==> src/rtl/div_pkg.sv <==
// Shared types and constants for the sequential divider.
package div_pkg;

  localparam int DIV_WIDTH = 32;
  localparam int DIV_CNT_W = $clog2(DIV_WIDTH) + 1;

  typedef enum logic [1:0] {
    IDLE,
    RUN,
    FIX,
    ZERO
  } div_state_t;

endpackage

==> src/rtl/div_step.sv <==
// One restoring shift-subtract iteration on magnitudes; purely combinational.
module div_step #(
  parameter int WIDTH = 32
) (
  input  logic [WIDTH:0]   r_in,
  input  logic [WIDTH-1:0] q_in,
  input  logic [WIDTH-1:0] m_in,
  output logic [WIDTH:0]   r_out,
  output logic [WIDTH-1:0] q_out
);

  logic [WIDTH+1:0] shifted;
  logic [WIDTH+1:0] diff;
  logic             borrow;

  // One extra bit above the shifted remainder makes the borrow the diff MSB.
  assign shifted = {r_in, q_in[WIDTH-1]};
  assign diff    = shifted - {2'b00, m_in};
  assign borrow  = diff[WIDTH+1];

  assign r_out = borrow ? shifted[WIDTH:0] : diff[WIDTH:0];
  assign q_out = {q_in[WIDTH-2:0], ~borrow};

endmodule

==> src/rtl/div_seq.sv <==
// Multi-cycle restoring divider with MIPS div semantics: quotient on lo, remainder on hi.
// Define DIV_UNSIGNED_EN to add the is_unsigned input (MIPS divu behaviour).
module div_seq
  import div_pkg::*;
#(
  parameter int WIDTH = DIV_WIDTH
) (
  input  logic             clock,
  input  logic             reset_n,
  input  logic             start,
  input  logic [WIDTH-1:0] dividend,
  input  logic [WIDTH-1:0] divisor,
`ifdef DIV_UNSIGNED_EN
  input  logic             is_unsigned,
`endif
  output logic             busy,
  output logic             done,
  output logic             div_zero,
  output logic [WIDTH-1:0] hi,
  output logic [WIDTH-1:0] lo
);

  localparam int CNT_W = (WIDTH == DIV_WIDTH) ? DIV_CNT_W : $clog2(WIDTH) + 1;

  div_state_t       state_q, state_d;
  logic [WIDTH:0]   r_q, r_d;
  logic [WIDTH-1:0] q_q, q_d;
  logic [WIDTH-1:0] m_q, m_d;
  logic [CNT_W-1:0] cnt_q, cnt_d;
  logic             qneg_q, qneg_d;
  logic             rneg_q, rneg_d;
  logic             busy_q, busy_d;
  logic             done_q, done_d;
  logic             div_zero_q, div_zero_d;
  logic [WIDTH-1:0] hi_q, hi_d;
  logic [WIDTH-1:0] lo_q, lo_d;

  logic             signed_op;
  logic             a_neg, b_neg;
  logic [WIDTH-1:0] a_mag, b_mag;
  logic [WIDTH:0]   step_r;
  logic [WIDTH-1:0] step_q;

`ifdef DIV_UNSIGNED_EN
  assign signed_op = ~is_unsigned;
`else
  assign signed_op = 1'b1;
`endif

  // The most-negative operand negates to itself, which is its correct unsigned magnitude.
  assign a_neg = signed_op & dividend[WIDTH-1];
  assign b_neg = signed_op & divisor[WIDTH-1];
  assign a_mag = a_neg ? -dividend : dividend;
  assign b_mag = b_neg ? -divisor : divisor;

  div_step #(
    .WIDTH(WIDTH)
  ) u_step (
    .r_in (r_q),
    .q_in (q_q),
    .m_in (m_q),
    .r_out(step_r),
    .q_out(step_q)
  );

  always_comb begin
    state_d    = state_q;
    r_d        = r_q;
    q_d        = q_q;
    m_d        = m_q;
    cnt_d      = cnt_q;
    qneg_d     = qneg_q;
    rneg_d     = rneg_q;
    busy_d     = busy_q;
    done_d     = 1'b0;
    div_zero_d = div_zero_q;
    hi_d       = hi_q;
    lo_d       = lo_q;

    case (state_q)
      IDLE: begin
        // The done cycle is still IDLE, but a start there must not launch a new op.
        if (start && !done_q) begin
          busy_d     = 1'b1;
          div_zero_d = 1'b0;
          if (divisor == '0) begin
            state_d = ZERO;
          end else begin
            state_d = RUN;
            q_d     = a_mag;
            m_d     = b_mag;
            r_d     = '0;
            cnt_d   = '0;
            qneg_d  = a_neg ^ b_neg;
            rneg_d  = a_neg;
          end
        end
      end
      RUN: begin
        r_d   = step_r;
        q_d   = step_q;
        cnt_d = cnt_q + CNT_W'(1);
        if (cnt_q == CNT_W'(WIDTH - 1)) begin
          state_d = FIX;
        end
      end
      FIX: begin
        lo_d    = qneg_q ? -q_q : q_q;
        hi_d    = rneg_q ? -r_q[WIDTH-1:0] : r_q[WIDTH-1:0];
        done_d  = 1'b1;
        busy_d  = 1'b0;
        state_d = IDLE;
      end
      ZERO: begin
        done_d     = 1'b1;
        div_zero_d = 1'b1;
        busy_d     = 1'b0;
        state_d    = IDLE;
      end
      default: begin
        state_d = IDLE;
        busy_d  = 1'b0;
      end
    endcase
  end

  always_ff @(posedge clock or negedge reset_n) begin
    if (!reset_n) begin
      state_q    <= IDLE;
      r_q        <= '0;
      q_q        <= '0;
      m_q        <= '0;
      cnt_q      <= '0;
      qneg_q     <= 1'b0;
      rneg_q     <= 1'b0;
      busy_q     <= 1'b0;
      done_q     <= 1'b0;
      div_zero_q <= 1'b0;
      hi_q       <= '0;
      lo_q       <= '0;
    end else begin
      state_q    <= state_d;
      r_q        <= r_d;
      q_q        <= q_d;
      m_q        <= m_d;
      cnt_q      <= cnt_d;
      qneg_q     <= qneg_d;
      rneg_q     <= rneg_d;
      busy_q     <= busy_d;
      done_q     <= done_d;
      div_zero_q <= div_zero_d;
      hi_q       <= hi_d;
      lo_q       <= lo_d;
    end
  end

  assign busy     = busy_q;
  assign done     = done_q;
  assign div_zero = div_zero_q;
  assign hi       = hi_q;
  assign lo       = lo_q;

endmodule

==> config.mk <==
export PLATFORM = ihp-sg13g2
export DESIGN_NAME = div_seq
export DESIGN_NICKNAME = d
export VERILOG_FILES = /design/src/rtl/div_pkg.sv /design/src/rtl/div_step.sv /design/src/rtl/div_seq.sv
export SDC_FILE = /design/constraint.sdc
export NUM_CORES = 1
export LEC_CHECK = 0
export BUFFER_PORTS_ARGS = -buffer_cell sg13g2_buf_4
export CAP_MARGIN = 40
export CORE_ASPECT_RATIO = 0.6
export CORE_MARGIN = 24
export CORE_UTILIZATION = 50
export CTS_BUF_LIST = sg13g2_buf_4 sg13g2_buf_8
export DETAILED_ROUTE_END_ITERATION = 12
export GPL_ROUTABILITY_DRIVEN = 1
export GPL_TIMING_DRIVEN = 0
export PLACE_DENSITY = 0.72
export SLEW_MARGIN = 20
export SYNTH_ARGS = -nofsm -noshare
export SYNTH_HDL_FRONTEND = slang
export SYNTH_SLANG_ARGS = --single-unit
export TNS_END_PERCENT = 50
==> constraint.sdc <==
create_clock -name clock -period 3.4 [get_ports clock]
set_clock_uncertainty 0.2 [all_clocks]
set_input_delay 0.34 -clock clock [delete_from_list [all_inputs] [get_ports clock]]
set_output_delay 0.34 -clock clock [all_outputs]
set_load 0.02 [all_outputs]
==> ihp-sg13g2_excerpts/config.mk <==
# Excerpt of ihp-sg13g2/config.mk
# The design's config.mk overrides what is set with ?=.
export DONT_USE_CELLS += \
sg13g2_lgcp_1 \
sg13g2_sighold \
sg13g2_slgcp_1 \
sg13g2_dfrbp_2
export CORE_MARGIN ?= 17.5
export PLACE_DENSITY ?= 0.65
export MIN_ROUTING_LAYER    ?= Metal2
export MAX_ROUTING_LAYER    ?= Metal5
==> ihp-sg13g2_excerpts/tech.lef <==
# Excerpt of ihp-sg13g2/lef/sg13g2_tech.lef
LAYER Metal1
  TYPE ROUTING ;
  DIRECTION HORIZONTAL ;
  PITCH 0.42 ;
  WIDTH 0.16 ;
END Metal1
LAYER Metal2
  TYPE ROUTING ;
  DIRECTION VERTICAL ;
  PITCH 0.48 ;
  WIDTH 0.20 ;
END Metal2
LAYER Metal3
  TYPE ROUTING ;
  DIRECTION HORIZONTAL ;
  PITCH 0.42 ;
  WIDTH 0.20 ;
END Metal3
LAYER Metal4
  TYPE ROUTING ;
  DIRECTION VERTICAL ;
  PITCH 0.48 ;
  WIDTH 0.20 ;
END Metal4
LAYER Metal5
  TYPE ROUTING ;
  DIRECTION HORIZONTAL ;
  PITCH 0.42 ;
  WIDTH 0.20 ;
END Metal5
# Excerpt of ihp-sg13g2/lef/sg13g2_stdcell.lef
SITE CoreSite
  CLASS CORE ;
  SIZE 0.48 BY 3.78 ;
END CoreSite
==> ihp-sg13g2_excerpts/setRC.tcl <==
# Excerpt of ihp-sg13g2/setRC.tcl
# Resistance in kohm and capacitance in pF, per um of wire. Final timing uses extracted values instead.
set_layer_rc -layer Metal2 -resistance 2.53519E-03 -capacitance 1.69121E-04
set_layer_rc -layer Metal3 -resistance 1.54329E-03 -capacitance 1.82832E-04
set_layer_rc -layer Metal4 -resistance 6.31424E-04 -capacitance 1.66454E-04
set_layer_rc -layer Metal5 -resistance 6.84051E-04 -capacitance 8.57431E-05
set_wire_rc -signal -resistance 2.07259E-03 -capacitance 1.73072E-04
set_wire_rc -clock -resistance 2.48603E-03 -capacitance 1.44812E-04
==> ihp-sg13g2_excerpts/cells.lib <==
/* Parts of the Liberty data used for synthesis and timing (excerpt, values as in the source).
   Cells: for some kinds of gate, the type with the most instances after synthesis (run 1). Some
   cells of the worst setup path after synthesis (run 1) are included. Some of that path's arcs have
   their delay table, in full. The other tables are samples, cut to their first index points. Other
   cells, attributes and tables are omitted. */
/* ihp-sg13g2/lib/sg13g2_stdcell_typ_1p20V_25C.lib */
library (sg13g2_stdcell_typ_1p20V_25C) {
  delay_model : table_lookup;
  capacitive_load_unit (1,pf);
  leakage_power_unit : "1pW";
  time_unit : "1ns";
  voltage_unit : "1V";
  input_threshold_pct_fall : 50;
  input_threshold_pct_rise : 50;
  nom_temperature : 25;
  nom_voltage : 1.2;
  output_threshold_pct_fall : 50;
  output_threshold_pct_rise : 50;
  slew_lower_threshold_pct_fall : 20;
  slew_lower_threshold_pct_rise : 20;
  slew_upper_threshold_pct_fall : 80;
  slew_upper_threshold_pct_rise : 80;
  operating_conditions (sg13g2_stdcell_typ_1p20V_25C) {
    process : 1;
    temperature : 25;
    voltage : 1.2;
  }
  power_lut_template (POWER_7x7ds1) {
    variable_1 : input_transition_time;
    variable_2 : total_output_net_capacitance;
  }
  lu_table_template (TIMING_DELAY_7x7ds1) {
    variable_1 : input_net_transition;
    variable_2 : total_output_net_capacitance;
  }
  power_lut_template (passive_POWER_7x1ds1) {
    variable_1 : input_transition_time;
  }
  cell (sg13g2_dfrbpq_1) {
    area : 48.9888;
    cell_leakage_power : 510.516;
    pin (Q) {
      direction : "output";
      function : "IQ";
    }
    pin (CLK) {
      direction : "input";
      capacitance : 0.00276968;
      rise_capacitance : 0.00296935;
      fall_capacitance : 0.00253673;
      internal_power () {
        rise_power (passive_POWER_7x1ds1) {
          index_1 ("0.0186, 0.0966, 0.174");
          values ( \
            "0.0110468, 0.0106605, 0.0106869" \
          );
        }
      }
    }
    pin (D) {
      direction : "input";
      capacitance : 0.00141962;
      rise_capacitance : 0.00140953;
      fall_capacitance : 0.00142972;
    }
    pin (RESET_B) {
      direction : "input";
      capacitance : 0.00508666;
      rise_capacitance : 0.00509659;
      fall_capacitance : 0.00507838;
    }
    ff (IQ,IQN) {
      clear : "RESET_B'";
      clocked_on : "CLK";
      next_state : "D";
    }
  }
  cell (sg13g2_nand2_1) {
    area : 7.2576;
    cell_leakage_power : 81.2456;
    pin (Y) {
      direction : "output";
      function : "!(A*B)";
    }
    pin (A) {
      direction : "input";
      capacitance : 0.00288593;
      rise_capacitance : 0.00292764;
      fall_capacitance : 0.00284422;
    }
    pin (B) {
      direction : "input";
      capacitance : 0.00297812;
      rise_capacitance : 0.00309603;
      fall_capacitance : 0.0028602;
    }
  }
  cell (sg13g2_nand4_1) {
    area : 10.8864;
    pin (Y) {
      direction : "output";
      function : "!(A*B*C*D)";
      timing () {
        related_pin : "C";
        timing_sense : negative_unate;
        timing_type : combinational;
        cell_fall (TIMING_DELAY_7x7ds1) {
          index_1 ("0.0186, 0.0966, 0.174, 0.3294, 0.6408, 1.263, 2.5074");
          index_2 ("0.001, 0.0234, 0.039, 0.0648, 0.108, 0.18, 0.3");
          values ( \
            "0.0791897, 0.257114, 0.379621, 0.581898, 0.920276, 1.48483, 2.42468", \
            "0.10484, 0.287102, 0.410026, 0.612881, 0.951772, 1.51633, 2.45636", \
            "0.122763, 0.31317, 0.436788, 0.639716, 0.978718, 1.5433, 2.48382", \
            "0.149237, 0.359991, 0.487556, 0.692292, 1.03187, 1.59691, 2.53813", \
            "0.184844, 0.43981, 0.57861, 0.793643, 1.13878, 1.70466, 2.64554", \
            "0.231357, 0.56474, 0.728882, 0.968928, 1.3381, 1.91894, 2.86522", \
            "0.305536, 0.750595, 0.96008, 1.24848, 1.67121, 2.30329, 3.28792" \
          );
        }
      }
    }
    pin (A) {
      direction : "input";
      capacitance : 0.00287103;
      rise_capacitance : 0.00290247;
      fall_capacitance : 0.00283958;
    }
    pin (B) {
      direction : "input";
      capacitance : 0.00301034;
      rise_capacitance : 0.00310698;
      fall_capacitance : 0.00291369;
    }
    pin (C) {
      direction : "input";
      capacitance : 0.00302907;
      rise_capacitance : 0.00313842;
      fall_capacitance : 0.00291972;
    }
    pin (D) {
      direction : "input";
      capacitance : 0.00299934;
      rise_capacitance : 0.00312127;
      fall_capacitance : 0.00287742;
    }
  }
  cell (sg13g2_nor3_2) {
    area : 16.3296;
    pin (Y) {
      direction : "output";
      function : "!(A+B+C)";
      timing () {
        related_pin : "C";
        timing_sense : negative_unate;
        timing_type : combinational;
        cell_rise (TIMING_DELAY_7x7ds1) {
          index_1 ("0.0186, 0.0966, 0.174, 0.3294, 0.6408, 1.263, 2.5074");
          index_2 ("0.001, 0.0468, 0.078, 0.1296, 0.216, 0.36, 0.6");
          values ( \
            "0.0462979, 0.253526, 0.390759, 0.617562, 0.997037, 1.62928, 2.68308", \
            "0.0695274, 0.282839, 0.420789, 0.648393, 1.02916, 1.66096, 2.71514", \
            "0.0837911, 0.313448, 0.451341, 0.678827, 1.05892, 1.69223, 2.74592", \
            "0.103388, 0.372808, 0.514885, 0.74282, 1.1224, 1.75539, 2.80949", \
            "0.131708, 0.469908, 0.631673, 0.872589, 1.25616, 1.88833, 2.94145", \
            "0.171893, 0.606864, 0.806901, 1.08925, 1.50625, 2.1514, 3.20189", \
            "0.229713, 0.794729, 1.05377, 1.40776, 1.91268, 2.63493, 3.73142" \
          );
        }
      }
    }
    pin (A) {
      direction : "input";
      capacitance : 0.00575969;
      rise_capacitance : 0.00569391;
      fall_capacitance : 0.00582547;
    }
    pin (B) {
      direction : "input";
      capacitance : 0.0057518;
      rise_capacitance : 0.00575015;
      fall_capacitance : 0.00575344;
    }
    pin (C) {
      direction : "input";
      capacitance : 0.00557185;
      rise_capacitance : 0.00574315;
      fall_capacitance : 0.00540054;
    }
  }
  cell (sg13g2_o21ai_1) {
    area : 9.072;
    cell_leakage_power : 126.64;
    pin (Y) {
      direction : "output";
      function : "!((A1+A2)*B1)";
      internal_power () {
        related_pin : "B1";
        rise_power (POWER_7x7ds1) {
          index_1 ("0.0186, 0.0966");
          index_2 ("0.001, 0.0234, 0.039");
          values ( \
            "0.00172614, 0.00224959, 0.00224182", \
            "0.00156982, 0.00200902, 0.00204874" \
          );
        }
      }
    }
    pin (A1) {
      direction : "input";
      capacitance : 0.00337155;
      rise_capacitance : 0.00346418;
      fall_capacitance : 0.00327892;
    }
    pin (A2) {
      direction : "input";
      capacitance : 0.0033406;
      rise_capacitance : 0.00352754;
      fall_capacitance : 0.00315366;
    }
    pin (B1) {
      direction : "input";
      capacitance : 0.00320963;
      rise_capacitance : 0.00329962;
      fall_capacitance : 0.00311964;
    }
  }
}
* Yosys cells after proc, flatten, opt, wreduce, memory -nomap -nowiden
Index checks and enable logic that the tools add are counted.
** Storage, ports and cells
- Register bits :: 174
- Latch bits :: 0
- RAM bits :: 0
- Bits in read-only memories :: 0
- Input port bits :: 67
- Memories :: 0
** Cells by class
- Add/subtract/negate cells :: 6
- $mul :: 0
- Divide/modulo/power cells :: 0
- Order comparisons :: 0
- Eq/ne operators :: 7
- Shifts and indexed selects :: 0
- Multiplexer cells :: 23
- Bitwise operators :: 3
- Reduce and logical (&&, ||, !) cells :: 13
** Operators with widths (count)
- $mux 32 :: 6
- $neg 32->32 :: 4
- $mux 33 :: 3
- $pmux 33 s2 :: 1
- $pmux 32 s2 :: 1
- $sub 34x32->34 :: 1
- $logic_not 32->1 :: 1
- $mux 6 :: 2
- $pmux 6 s2 :: 1
- $add 6x1->6 const B :: 1
- $eq 6x5->1 const B :: 1
- $mux 2 :: 3
- $ne 2x2->1 const B :: 3
- $pmux 2 s3 :: 1
- $reduce_and 2->1 :: 3
- $reduce_and 3->1 :: 2
- $reduce_bool 2->1 :: 3
- $eq 2x2->1 const B :: 2
- $pmux 1 s2 :: 2
- $mux 1 :: 3
- $eq 2x1->1 const B :: 1
- $logic_not 2->1 :: 1
- $not 1->1 :: 2
- $reduce_or 2->1 :: 1
- 3 further kinds :: 3

* Depth between registers and ports, before layout
Gate-level depths: netlist (run 1).
- Word-level depth :: 5
- Mapped depth :: 17
- Depth with buffers taken out :: 12

* Cells and area by module
From an unflattened synthesis (run 1), not the netlist that was laid out.
** Unflattened totals
- Cells, all modules :: 1477
- Area, all modules :: 21598.4 sq um
** Modules (own cells, without submodules)
- div_seq :: times used 1, cells an instance 1084, area an instance 17465.5 sq um, seq. area each 8524.1 sq um
- div_step :: times used 1, cells an instance 393, area an instance 4133.0 sq um, seq. area each 0.0 sq um

* Worst setup path before layout (run 1)
Ideal clock, no wire load.
- Kind :: input to register
- From :: in divisor[1]
- To :: reg q_q[17]
- Setup time :: 122 ps
- Arrival :: 2278 ps
- Required time :: 3078 ps
- Slack :: 800 ps
- Stages :: 15
- Path buffers :: 4
- Cells stage by stage :: or4_1 -> nor4_2 -> and4_1 -> buf_2 -> nand4_1 -> or4_1 -> nor3_2 -> nand2b_2 -> or2_1 -> buf_2 -> or3_1 -> a21oi_2 -> buf_8 -> buf_8 -> mux2_1
** Between the ends
- Word-level cells in the longest chain between the ends :: 3
** Ends and longest elaborated chain
- from (decl) :: line div_seq.sv:12 : input logic [WIDTH-1:0] divisor,
- $logic_not 32->1 :: line div_seq.sv:86 : if (divisor == '0) begin
- $ne 2x2->1 (no line)
- $reduce_and 3->1 (no line)
- to (signal assigned) :: line div_seq.sv:144 : q_q <= q_d;
- to (decl) :: line div_seq.sv:27 : logic [WIDTH-1:0] q_q, q_d;
Every way passes these cells.
A chain may end at the register's enable or synchronous reset.

* Worst setup path in the final report (run 1)
- From :: in divisor[1]
- To :: reg m_q[24]
** Between the ends
- Word-level cells in the longest chain between the ends :: 3
- Elaborated cells between the ends (all ways) :: 5
** Ends and longest elaborated chain
- branches (longest 3 deep; another with $neg 32->32)
- to (signal assigned) :: line div_seq.sv:145 : m_q <= m_d;
- to (decl) :: line div_seq.sv:28 : logic [WIDTH-1:0] m_q, m_d;
Parallel ways; which one is timed is not known.

* Use of the excerpt's cells after synthesis (run 1)
** Cells by type
- nand2_1 :: count 241, total area 1749.1 sq um
- o21ai_1 :: count 234, total area 2122.8 sq um
- dfrbpq_1 :: count 174, total area 8524.1 sq um
- nand4_1 :: count 18, total area 196.0 sq um
- nor3_2 :: count 2, total area 32.7 sq um
- other types (29) :: count 798, total area 8393.2 sq um
- all cells :: count 1467, total area 21017.8 sq um

* Slew, load and delay along the worst setup path after synthesis (run 1)
Ideal clock, no wire load.
** Launch
- Kind :: input to register
- Arrival at the input port :: 0.3400 ns
** Arc by arc
- or4_1 :: arc A->X, edge in and out fall->fall, slew at the input 0.0000 ns, fanout 3, load capacitance 0.0110 pF, cell delay 0.2191 ns
- nor4_2 :: arc D->Y, edge in and out fall->rise, slew at the input 0.0678 ns, fanout 3, load capacitance 0.0086 pF, cell delay 0.1241 ns
- and4_1 :: arc D->X, edge in and out rise->rise, slew at the input 0.1376 ns, fanout 1, load capacitance 0.0027 pF, cell delay 0.1847 ns
- buf_2 :: arc A->X, edge in and out rise->rise, slew at the input 0.0383 ns, fanout 4, load capacitance 0.0123 pF, cell delay 0.0830 ns
- nand4_1 :: arc C->Y, edge in and out rise->fall, slew at the input 0.0377 ns, fanout 4, load capacitance 0.0100 pF, cell delay 0.1578 ns
- or4_1 :: arc B->X, edge in and out fall->fall, slew at the input 0.1472 ns, fanout 3, load capacitance 0.0114 pF, cell delay 0.2615 ns
- nor3_2 :: arc C->Y, edge in and out fall->rise, slew at the input 0.0693 ns, fanout 2, load capacitance 0.0087 pF, cell delay 0.0969 ns
- nand2b_2 :: arc B->Y, edge in and out rise->fall, slew at the input 0.0973 ns, fanout 2, load capacitance 0.0051 pF, cell delay 0.0596 ns
- or2_1 :: arc B->X, edge in and out fall->fall, slew at the input 0.0426 ns, fanout 1, load capacitance 0.0026 pF, cell delay 0.1004 ns
- buf_2 :: arc A->X, edge in and out fall->fall, slew at the input 0.0272 ns, fanout 4, load capacitance 0.0106 pF, cell delay 0.0779 ns
- or3_1 :: arc C->X, edge in and out fall->fall, slew at the input 0.0299 ns, fanout 3, load capacitance 0.0120 pF, cell delay 0.1535 ns
- a21oi_2 :: arc A1->Y, edge in and out fall->rise, slew at the input 0.0612 ns, fanout 1, load capacitance 0.0087 pF, cell delay 0.0797 ns
- buf_8 :: arc A->X, edge in and out rise->rise, slew at the input 0.0670 ns, fanout 9, load capacitance 0.0735 pF, cell delay 0.1080 ns
- buf_8 :: arc A->X, edge in and out rise->rise, slew at the input 0.0511 ns, fanout 10, load capacitance 0.0370 pF, cell delay 0.0858 ns
- mux2_1 :: arc S->X, edge in and out rise->fall, slew at the input 0.0331 ns, fanout 1, load capacitance 0.0014 pF, cell delay 0.1461 ns
** End of the path
- Arrival :: 2.2780 ns
- Required time :: 3.0780 ns
- Slack :: 0.8000 ns

==> results of run 1 <==
## worst register-to-register path, stage by stage (launching register included)
cell and delay, ns:
dfrbpq_1 0.22, nand2b_1 0.14, o21ai_1 0.22, a221oi_1 0.14, buf_2 0.14, or2_1 0.16
a21oi_1 0.26, a21o_1 0.23, nand4_1 0.16, nand3_1 0.08, buf_2 0.11, a21o_1 0.08
buf_2 0.11, nand2_2 0.15, buf_4 0.13, buf_1 0.21, or4_1 0.24, nand3_1 0.04
## through the flow
| stage | utilization (%) | total power, W | cells | TNS (ns) |
|---|---|---|---|---|
| floorplan | - | 0.00774 | 1467 | 0 |
| global placement | 55.9 | 0.00879 | 1598 | 0 |
| detailed placement | 57.5 | 0.00903 | 1688 | -33.24 |
| CTS | 60.6 | 0.0108 | 1752 | 0 |
| global route | 60.6 | 0.0115 | 1753 | 0 |
| finish | 60.6 | 0.0109 | 1753 | 0 |
## sequential cells by signal, summed over array words and instances (netlist names), 2 cells and up
register	flops
r_q	33
hi	32
lo	32
m_q	32
q_q	32
cnt_q	6
state_q	2
## worst min path at each step
stage	end	slack [ns]	cells past startpoint
4_1_cts	done	0.01	0
2_1_floorplan	done	-0.009	0
3_3_place_gp	done	-0.004	0
6_report	done	0.006	0
5_1_grt	done	0.01	0
3_5_place_dp	done	-0.0005	0
## logic make-up after synthesis
logic type | Yosys count
buf+inv | 180
simple gates | 590
compound gates | 338
mux | 8
flops | 174
xor+xnor | 177
## routing by layer
metal,vias up,GRT usage (%)
Metal4,12,0.107
Metal3,282,21.6
Metal5,-,0.0843
Metal1,5591,-
Metal2,5091,21.6
## report_power, final
part / internal [W] / switching [W] / total (W)
logic: 0.00211 / 0.00291 / 0.00503
clock network: 0.00107 / 0.000660 / 0.00173
registers: 0.00380 / 0.000348 / 0.00415
## layout make-up
cell class | instances | share of cell area (%)
sequential | 174 | 34.3
buffer | 126 | 4.86
clock inverter | 14 | 0.307
timing repair buffer | 223 | 10.4
clock buffer | 49 | 4.65
multi-input combinational | 1113 | 44.2
inverter | 54 | 1.18
## layout by cell type (no fill, tap or decap), types with 25 or more instances in the layout
master and count:
buf_1 173, buf_8 61, buf_4 143, nand2_1 241
dfrbpq_1 174, nor2_1 96, nor2b_1 25, o21ai_1 234
xnor2_1 100, a21oi_1 74, nand3_1 30, inv_1 68
nor3_1 35, or2_1 29, nand2b_1 35, xor2_1 77
## what timing repair did
item                                    4_1_cts  5_1_grt
pin swaps                                     1        1
endpoints found under the setup margin       60       48
setup buffers                                 1        1
resized for setup                             2        5
==> flow_metrics.py, run 1 <==
metrics = {
    "status": {
        "status": "complete, but fails checks",
        "violations": "max-fanout violations",
    },
    "synth": {
        "synth.avg_cell_area_um2": 14.3,
        "muxShareOfSynthArea_pct": 0.691,
        "yosys-top-cells-area": "dfrbpq_1, o21ai_1, nand2_1, xnor2_1, xor2_1",
        "syn_area_mm2": 0.0210,
        "synth_cells": 1467,
        "yosysMostFrequentCell": "nand2_1",
        "synth-compound-area-share_pct": 15.1,
        "yosys.area.top_type_share_pct": 40.6,
        "ys_warn_count": 1,
        "synth_simple_gate_area_share_pct": 24.2,
        "synth-main-ff-cell": "dfrbpq_1",
        "synth_fp_nets": 1534,
        "yosys.area.top_type": "dfrbpq_1",
        "synth_common_cells": "nand2_1, o21ai_1, dfrbpq_1, xnor2_1, nor2_1",
        "synth_comb_area_leader": "simple AND/OR/NAND/NOR gates",
        "ys_seq_elements": 174,
        "synthDistinctLibCells": 34,
        "yosysSeqAreaShare_pct": 40.6,
        "synth-xor-area-share_pct": 12.2,
    },
    "finish": {
        "drive_gt1_share_pct": 13.5,
        "ff_latch_area_mm2": 0.00852,
        "final_cell_area_mm2": 0.0248,
        "syn_to_final_growth_pct": 18.2,
        "multi_input_area_mm2": 0.0110,
        "num_antenna_cells": 0,
        "layout.nets": 1808,
        "fillers": 2167,
    },
    "routing": {
        "wl_per_cell_um": 30.9,
        "drtPass1Iterations": 4,
        "dr.first_iter.drc_count": 613,
        "wirelength_um": 54200,
        "postRouteAntennaNets": 0,
        "topRoutingLayerUsed": "Metal5",
        "vias": 11000,
        "metal2_length_um": 23200,
        "wl_metal4_um": 1440,
        "routed_via_density": 6.26,
        "wl_metal3_um": 29400,
        "drc": 0,
    },
    "setup_path": {
        "reg2reg_depth": 17,
        "crit_top_cell": "buf_2",
        "crit_required_ns": 3.38,
        "worst_ep_arrival_time_ns": 3.14,
        "crit_path_cell_trace": "buf_4 -> or4_1 -> nor4_2 -> and4_1 -> buf_2 -> nand4_1 -> buf_4 -> or4_1 -> nor3_2 -> nand2b_2 -> or2_1 -> buf_2 -> or3_1 -> nand2_1 -> buf_8 -> buf_1 -> buf_2 -> buf_1 -> o21ai_1",
        "cp_top_family": "simple AND/OR/NAND/NOR gates",
        "crit_end": "m_q[24]",
        "cp_num_buf_inv": 8,
        "reg2reg_to": "r_q[26]",
        "cp_max_fo": 8,
        "cp.depth": 19,
        "cp-startpoint": "divisor[1]",
        "endpoint_kind": "register",
        "start_kind": "input port",
        "cpPeakStageDelay_ns": 0.29,
        "slowest_stage": "buf_1",
        "r2r_start": "q_q[31]",
        "r2r_slack_ns": 0.24,
        "worstSetupPathType": "input port to register",
    },
    "cts": {
        "cts_tree": "built",
        "clk_latency_ns": 0.32,
        "path_clk_slew_ns": 0.03,
        "ctsHoldBuffers": 0,
        "numCtsBuffers": 49,
        "clock_path_buffers": 3,
        "cts.sinks": 174,
        "cts_max_level": 5,
        "clockRootBuffer": "buf_8",
    },
    "die": {
        "start_util_pct": 51.3,
        "coreArea_mm2": 0.0410,
        "rows": 41,
        "ioPinCount": 134,
        "nWellTaps": 0,
        "dieArea_mm2": 0.0647,
        "dieHeight_um": 207,
        "dieWidth_um": 313,
    },
    "worst_hold_path": {
        "min-delay-start": "state_q[1]",
        "hold_class": "register to register",
    },
    "timing": {
        "fin_crit_sh_pct": 93.1,
        "fin_hold_ws_ns": 0.00566,
        "rsz0062_at_grt": "false",
        "fin_ws_ns": 0.235,
        "drv_fanout": 1,
        "setup_viol": 0,
        "maxSlewHeadroom_pct": 85.1,
        "hold_viol_final": 0,
        "drv_slew": 0,
        "tightest_slew_ns": 0.374,
        "fmax_mhz": 316,
        "min_period_ns": 3.16,
    },
    "global_routing": {
        "globalRouteOverflowTotal": 0,
        "first_global_vias": 11300,
        "grt_antenna_before_repair": 0,
        "grt_max_degree": 17,
        "grt_first_pass_wirelength_um": 81000,
        "grt.total_usage_pct": 10.9,
    },
    "flow_run": {
        "maxCapViolations": 0,
    },
    "placed_design": {
        "dp_hpwl_um": 44400,
        "post-place-ws_ns": -0.714,
        "place_congestion": 0.530,
        "portBuffers": 131,
        "placed_area_mm2": 0.0236,
    },
    "pwr": {
        "cellLeakagePower_nw": 1170,
        "irDropWorstVdd_v": 0.00983,
        "p_per_area_mw_per_mm2": 439,
    },
}
No activity file was read; power rests on OpenSTA's default activity.
==> run 2, diff against run 1 <==
--- a/config.mk
+++ b/config.mk
@@ -9,12 +9,12 @@
 export CAP_MARGIN = 40
 export CORE_ASPECT_RATIO = 0.6
 export CORE_MARGIN = 24
-export CORE_UTILIZATION = 50
+export CORE_UTILIZATION = 43
 export CTS_BUF_LIST = sg13g2_buf_4 sg13g2_buf_8
 export DETAILED_ROUTE_END_ITERATION = 12
 export GPL_ROUTABILITY_DRIVEN = 1
 export GPL_TIMING_DRIVEN = 0
-export PLACE_DENSITY = 0.72
+export PLACE_DENSITY = 0.64
 export SLEW_MARGIN = 20
 export SYNTH_ARGS = -nofsm -noshare
 export SYNTH_HDL_FRONTEND = slang
==> constraint.sdc (replaced) <==
create_clock -name clock -period 3.3 [get_ports clock]
set_clock_uncertainty 0.2 [all_clocks]
set_input_delay 0.33 -clock clock [delete_from_list [all_inputs] [get_ports clock]]
set_output_delay 0.33 -clock clock [all_outputs]
set_load 0.02 [all_outputs]
==> flow_metrics.py, run 2 (synthesis results as in run 1) <==
metrics = {
    "finish": {
        "drive_gt1_share_pct": 13.9,
        "syn_to_final_growth_pct": 18.7,
        "finalNonFillerCells": 1761,
        "largest_register": "r_q",
        "num_antenna_cells": 0,
        "final_common_cell": "nand2_1",
        "layout.nets": 1816,
        "largest_reg_flops": 33,
        "fillers": 2735,
        "mostFrequentLayoutCells": "nand2_1, o21ai_1, buf_1",
        "fin_util_pct": 52.6,
    },
    "die": {
        "ioPinCount": 134,
        "nWellTaps": 0,
        "rows": 44,
        "coreArea_mm2": 0.0474,
        "start_util_pct": 44.3,
        "dieWidth_um": 333,
        "dieHeight_um": 219,
        "dieArea_mm2": 0.0731,
    },
    "routing": {
        "routed_via_density": 6.13,
        "wl_per_cell_um": 31.4,
        "drtPass1Iterations": 4,
        "dr.first_iter.drc_count": 472,
        "wirelength_um": 55300,
        "postRouteAntennaNets": 0,
        "vias": 10800,
        "drc": 0,
    },
    "timing": {
        "drv_fanout": 1,
        "fmax_mhz": 324,
        "fin_crit_sh_pct": 93.7,
        "min_period_ns": 3.09,
        "setup_viol": 0,
        "maxSlewHeadroom_pct": 85.2,
        "drv_slew": 0,
        "tightest_slew_ns": 0.370,
        "hold_viol_final": 0,
        "rsz0062_at_grt": "false",
        "fin_hold_ws_ns": 0.00911,
    },
    "flow_run": {
        "maxCapViolations": 0,
    },
    "pwr": {
        "cellLeakagePower_nw": 1550,
        "internal_power_w": 0.00721,
        "switchingPower_w": 0.00402,
        "irDropWorstVdd_v": 0.0123,
        "combPwrFrac_pct": 46.2,
        "p_per_area_mw_per_mm2": 450,
        "clkPwrFrac_pct": 15.7,
        "pwr-share-seq_pct": 38.1,
        "p_sw_share_pct": 35.8,
    },
    "cts": {
        "cts.sinks": 174,
        "path_clk_slew_ns": 0.03,
        "clock_path_buffers": 3,
        "clockRootBuffer": "buf_8",
        "clk_latency_ns": 0.32,
        "cts_max_level": 5,
        "numCtsBuffers": 49,
        "cts_tree": "built",
    },
    "setup_path": {
        "crit_required_ns": 3.29,
        "slowest_stage": "or4_1",
        "cp_num_buf_inv": 11,
        "cp_top_family": "simple AND/OR/NAND/NOR gates",
        "worst_ep_arrival_time_ns": 3.08,
        "start_kind": "input port",
        "worstSetupPathType": "input port to register",
        "cp_max_fo": 8,
        "cpPeakStageDelay_ns": 0.25,
        "crit_path_cell_trace": "buf_4 -> or4_1 -> nor4_2 -> buf_2 -> and4_1 -> buf_2 -> nand4_1 -> buf_4 -> or4_1 -> nor3_2 -> nand2b_2 -> or2_1 -> buf_2 -> or3_1 -> a21oi_2 -> buf_8 -> buf_8 -> buf_8 -> buf_4 -> buf_8 -> buf_2 -> o21ai_1",
        "endpoint_kind": "register",
    },
    "placed_design": {
        "portBuffers": 131,
        "placed_cells": 1690,
        "dp_hpwl_um": 45800,
        "place_congestion": 0.529,
    },
    "global_routing": {
        "grt_antenna_before_repair": 0,
        "first_global_vias": 11400,
        "grt.total_usage_pct": 9.82,
        "globalRouteOverflowTotal": 0,
        "grt_first_pass_wirelength_um": 81900,
        "grt_max_degree": 17,
    },
    "worst_hold_path": {
        "hold_class": "register to register",
    },
    "status": {
        "violations": "max-fanout violations",
        "status": "complete, but fails checks",
    },
}
-- run 2: worst paths after layout --
check	startpoint	slack, ns	cells after the start	to
max in group asynchronous	reset_n	1.95	5	hi[4]
worst min register to register	state_q[1]	0.009	0	done
worst max-delay path	divisor[0]	0.21	22	q_q[22]
worst min-delay path	state_q[1]	0.009	0	done
worst max register to register	q_q[31]	0.25	17	r_q[26]
min in group asynchronous	reset_n	0.18	2	q_q[3]
-- run 2: area by class of cell --
| cell class | count | area (µm²) | area share, % |
|---|---|---|---|
| multi-input cells | 1113 | 11000 | 44.1 |
| flip-flops and latches | 174 | 8520 | 34.2 |
| repair buffers | 231 | 2680 | 10.8 |
| plain buffers | 126 | 1210 | 4.84 |
| clock buffers | 49 | 1160 | 4.63 |
| inverters | 54 | 294 | 1.18 |
| clock inverters | 14 | 76.2 | 0.306 |
-- run 2: through the flow --
stage	cell area [µm²]	power, W	worst slack, ns	setup TNS (ns)
detailed placement	23600	0.00930	-0.911	-51.58
finish	24900	0.0112	0.209	0
CTS	24900	0.0111	0.0554	0
global route	24900	0.0119	0.0163	0
global placement	22900	0.00910	0.0000160	0
floorplan	21000	0.00797	0.710	0
-- run 2: repair_timing --
item                                    CTS  global route
hold endpoints to repair                  1             0
hold buffers                              1             0
pin swaps                                 2             1
setup buffers                             4             3
endpoints found under the setup margin   91            36
resized for setup                         3            10
-- run 2: metal layers --
metal	wire [µm]	track usage, %	part of all wire (%)	vias up
Metal1	-	-	-	5600
Metal2	22900	18.3	41	4995
Metal3	31400	20.6	57	184
Metal4	1020	0.0117	1.8	8
Metal5	28	0	0.051	-
-- run 2: power by group through the flow --
stage	registers (W)	logic [W]	clock network [W]
floorplan	0.00420	0.00377	0
global placement	0.00428	0.00482	0
detailed placement	0.00429	0.00501	0
CTS	0.00427	0.00504	0.00177
global route	0.00433	0.00568	0.00186
finish	0.00428	0.00519	0.00177
==> run 3, diff against run 2 <==
--- a/config.mk
+++ b/config.mk
@@ -8,7 +8,7 @@
 export BUFFER_PORTS_ARGS = -buffer_cell sg13g2_buf_4
 export CAP_MARGIN = 40
 export CORE_ASPECT_RATIO = 0.6
-export CORE_MARGIN = 24
+export CORE_MARGIN = 18
 export CORE_UTILIZATION = 43
 export CTS_BUF_LIST = sg13g2_buf_4 sg13g2_buf_8
 export DETAILED_ROUTE_END_ITERATION = 12
==> flow_metrics.py, run 3 (synthesis results as in run 1) <==
metrics = {
    "finish": {
        "syn_to_final_growth_pct": 18.4,
        "largest_reg_flops": 33,
        "finalNonFillerCells": 1755,
        "largest_register": "r_q",
        "mostFrequentLayoutCells": "nand2_1, o21ai_1, dfrbpq_1",
        "layout.nets": 1810,
        "final_cell_area_mm2": 0.0249,
        "drive_gt1_share_pct": 13.7,
        "num_antenna_cells": 0,
        "final_common_cell": "nand2_1",
    },
    "global_routing": {
        "grt.total_usage_pct": 10.6,
        "grt_first_pass_wirelength_um": 80400,
        "globalRouteOverflowTotal": 0,
        "grt_antenna_before_repair": 0,
        "first_global_vias": 11400,
        "grt_max_degree": 17,
    },
    "setup_path": {
        "worstSetupPathType": "input port to register",
        "cpPeakStageDelay_ns": 0.26,
        "crit_path_cell_trace": "buf_4 -> or4_1 -> nor4_2 -> buf_2 -> and4_1 -> buf_2 -> nand4_1 -> buf_4 -> or4_1 -> nor3_2 -> nand2b_2 -> or2_1 -> buf_2 -> or3_1 -> a21oi_2 -> buf_8 -> buf_4 -> buf_8 -> buf_4 -> buf_8 -> buf_2 -> o21ai_1",
        "cp.depth": 22,
        "cp_top_family": "simple AND/OR/NAND/NOR gates",
        "slowest_stage": "or4_1",
        "worst_ep_arrival_time_ns": 3.12,
        "start_kind": "input port",
        "reg2reg_depth": 17,
        "cp_num_buf_inv": 11,
        "endpoint_kind": "register",
        "cp_max_fo": 8,
        "crit_required_ns": 3.30,
    },
    "status": {
        "violations": "max-fanout violations",
        "status": "complete, but fails checks",
    },
    "die": {
        "dieHeight_um": 207,
        "start_util_pct": 43.3,
        "rows": 45,
        "ioPinCount": 134,
        "coreArea_mm2": 0.0485,
        "dieWidth_um": 321,
        "dieArea_mm2": 0.0666,
        "nWellTaps": 0,
    },
    "timing": {
        "fmax_mhz": 320,
        "maxSlewHeadroom_pct": 83.3,
        "tightest_slew_ns": 0.418,
        "setup_viol": 0,
        "fin_hold_ws_ns": 0.00359,
        "rsz0062_at_grt": "false",
        "drv_fanout": 1,
        "min_period_ns": 3.12,
        "drv_slew": 0,
        "hold_viol_final": 0,
        "finalSetupTns_ns": 0,
        "fin_crit_sh_pct": 94.7,
    },
    "placed_design": {
        "place_congestion": 0.523,
        "placed_cells": 1688,
        "portBuffers": 131,
        "placed_area_mm2": 0.0236,
        "dp_hpwl_um": 44200,
    },
    "routing": {
        "drc": 0,
        "wirelength_um": 53700,
        "drtPass1Iterations": 4,
        "wl_per_cell_um": 30.6,
        "vias": 11000,
        "routed_via_density": 6.27,
        "dr.first_iter.drc_count": 633,
        "postRouteAntennaNets": 0,
    },
    "cts": {
        "clockRootBuffer": "buf_8",
        "numCtsBuffers": 49,
        "cts_max_level": 5,
        "clock_path_buffers": 3,
        "clk_latency_ns": 0.32,
        "path_clk_slew_ns": 0.03,
        "cts.sinks": 174,
        "cts_tree": "built",
    },
    "worst_hold_path": {
        "min_path_cells": 0,
        "hold_class": "register to register",
    },
    "pwr": {
        "power_w": 0.0112,
        "cellLeakagePower_nw": 1620,
        "p_per_area_mw_per_mm2": 451,
        "irDropWorstVdd_v": 0.0121,
    },
    "flow_run": {
        "maxCapViolations": 0,
    },
}
-- run 3: cell count changes in the layout (fill, tap and decap cells not counted), sizes merged --
cell and change:
buf -6
-- run 3: worst paths after layout --
kind                       startpoint      end  slack (ns)
hold / removal             state_q[1]     done       0.004
setup / recovery           divisor[1]  q_q[31]        0.18
min in group asynchronous     reset_n  r_q[22]        0.25
setup reg to reg              q_q[31]  r_q[26]        0.34
hold reg to reg            state_q[1]     done       0.004
max in group asynchronous     reset_n   hi[31]        1.95
-- run 3: timing repair --
action / CTS / global route
pin swaps: 2 / 1
endpoints found under the hold margin: 0 / 1
setup buffers: 3 / 0
gates cloned: 0 / 0
resized for setup: 2 / 8
setup endpoints to repair: 59 / 31
hold buffers: 0 / 1
-- run 3: metal layers --
metal	vias up	track usage (%)	wire (µm)
Metal3	238	20.6	28800
Metal1	5585	-	-
Metal4	14	0.222	1260
Metal2	5166	21.2	23500
Metal5	-	0.103	180
-- run 3: worst reg2reg max path: cells and delay by family (launching register included) --
| kind | cells | stage delay (ns) |
|---|---|---|
| buffers and inverters | 5 | 0.63 |
| flip-flops | 1 | 0.22 |
| AO/OA/AOI/OAI | 5 | 0.84 |
| AND/OR/NAND/NOR | 7 | 0.93 |
-- run 3: area by class of cell --
class	count	area, µm²
sequential	174	8520
timing repair buffer	225	2630
clock buffer	49	1160
multi-input combinational	1113	11000
fill	2838	23600
buffer	126	1210
inverter	54	294
clock inverter	14	76.2
-- run 3: through the flow --
step	setup slack [ns]	util, %
finish	0.176	51.3
global route	0.0172	51.3
CTS	0.0152	51.2
detailed placement	-0.792	48.6
global placement	0.115	47.3
floorplan	0.710	-
-- run 3: power breakdown --
part	total (W)	internal [W]	switching [W]
combinational	0.00515	0.00218	0.00296
sequential	0.00429	0.00392	0.000372
clock	0.00178	0.00110	0.000683
total	0.0112	0.00720	0.00402
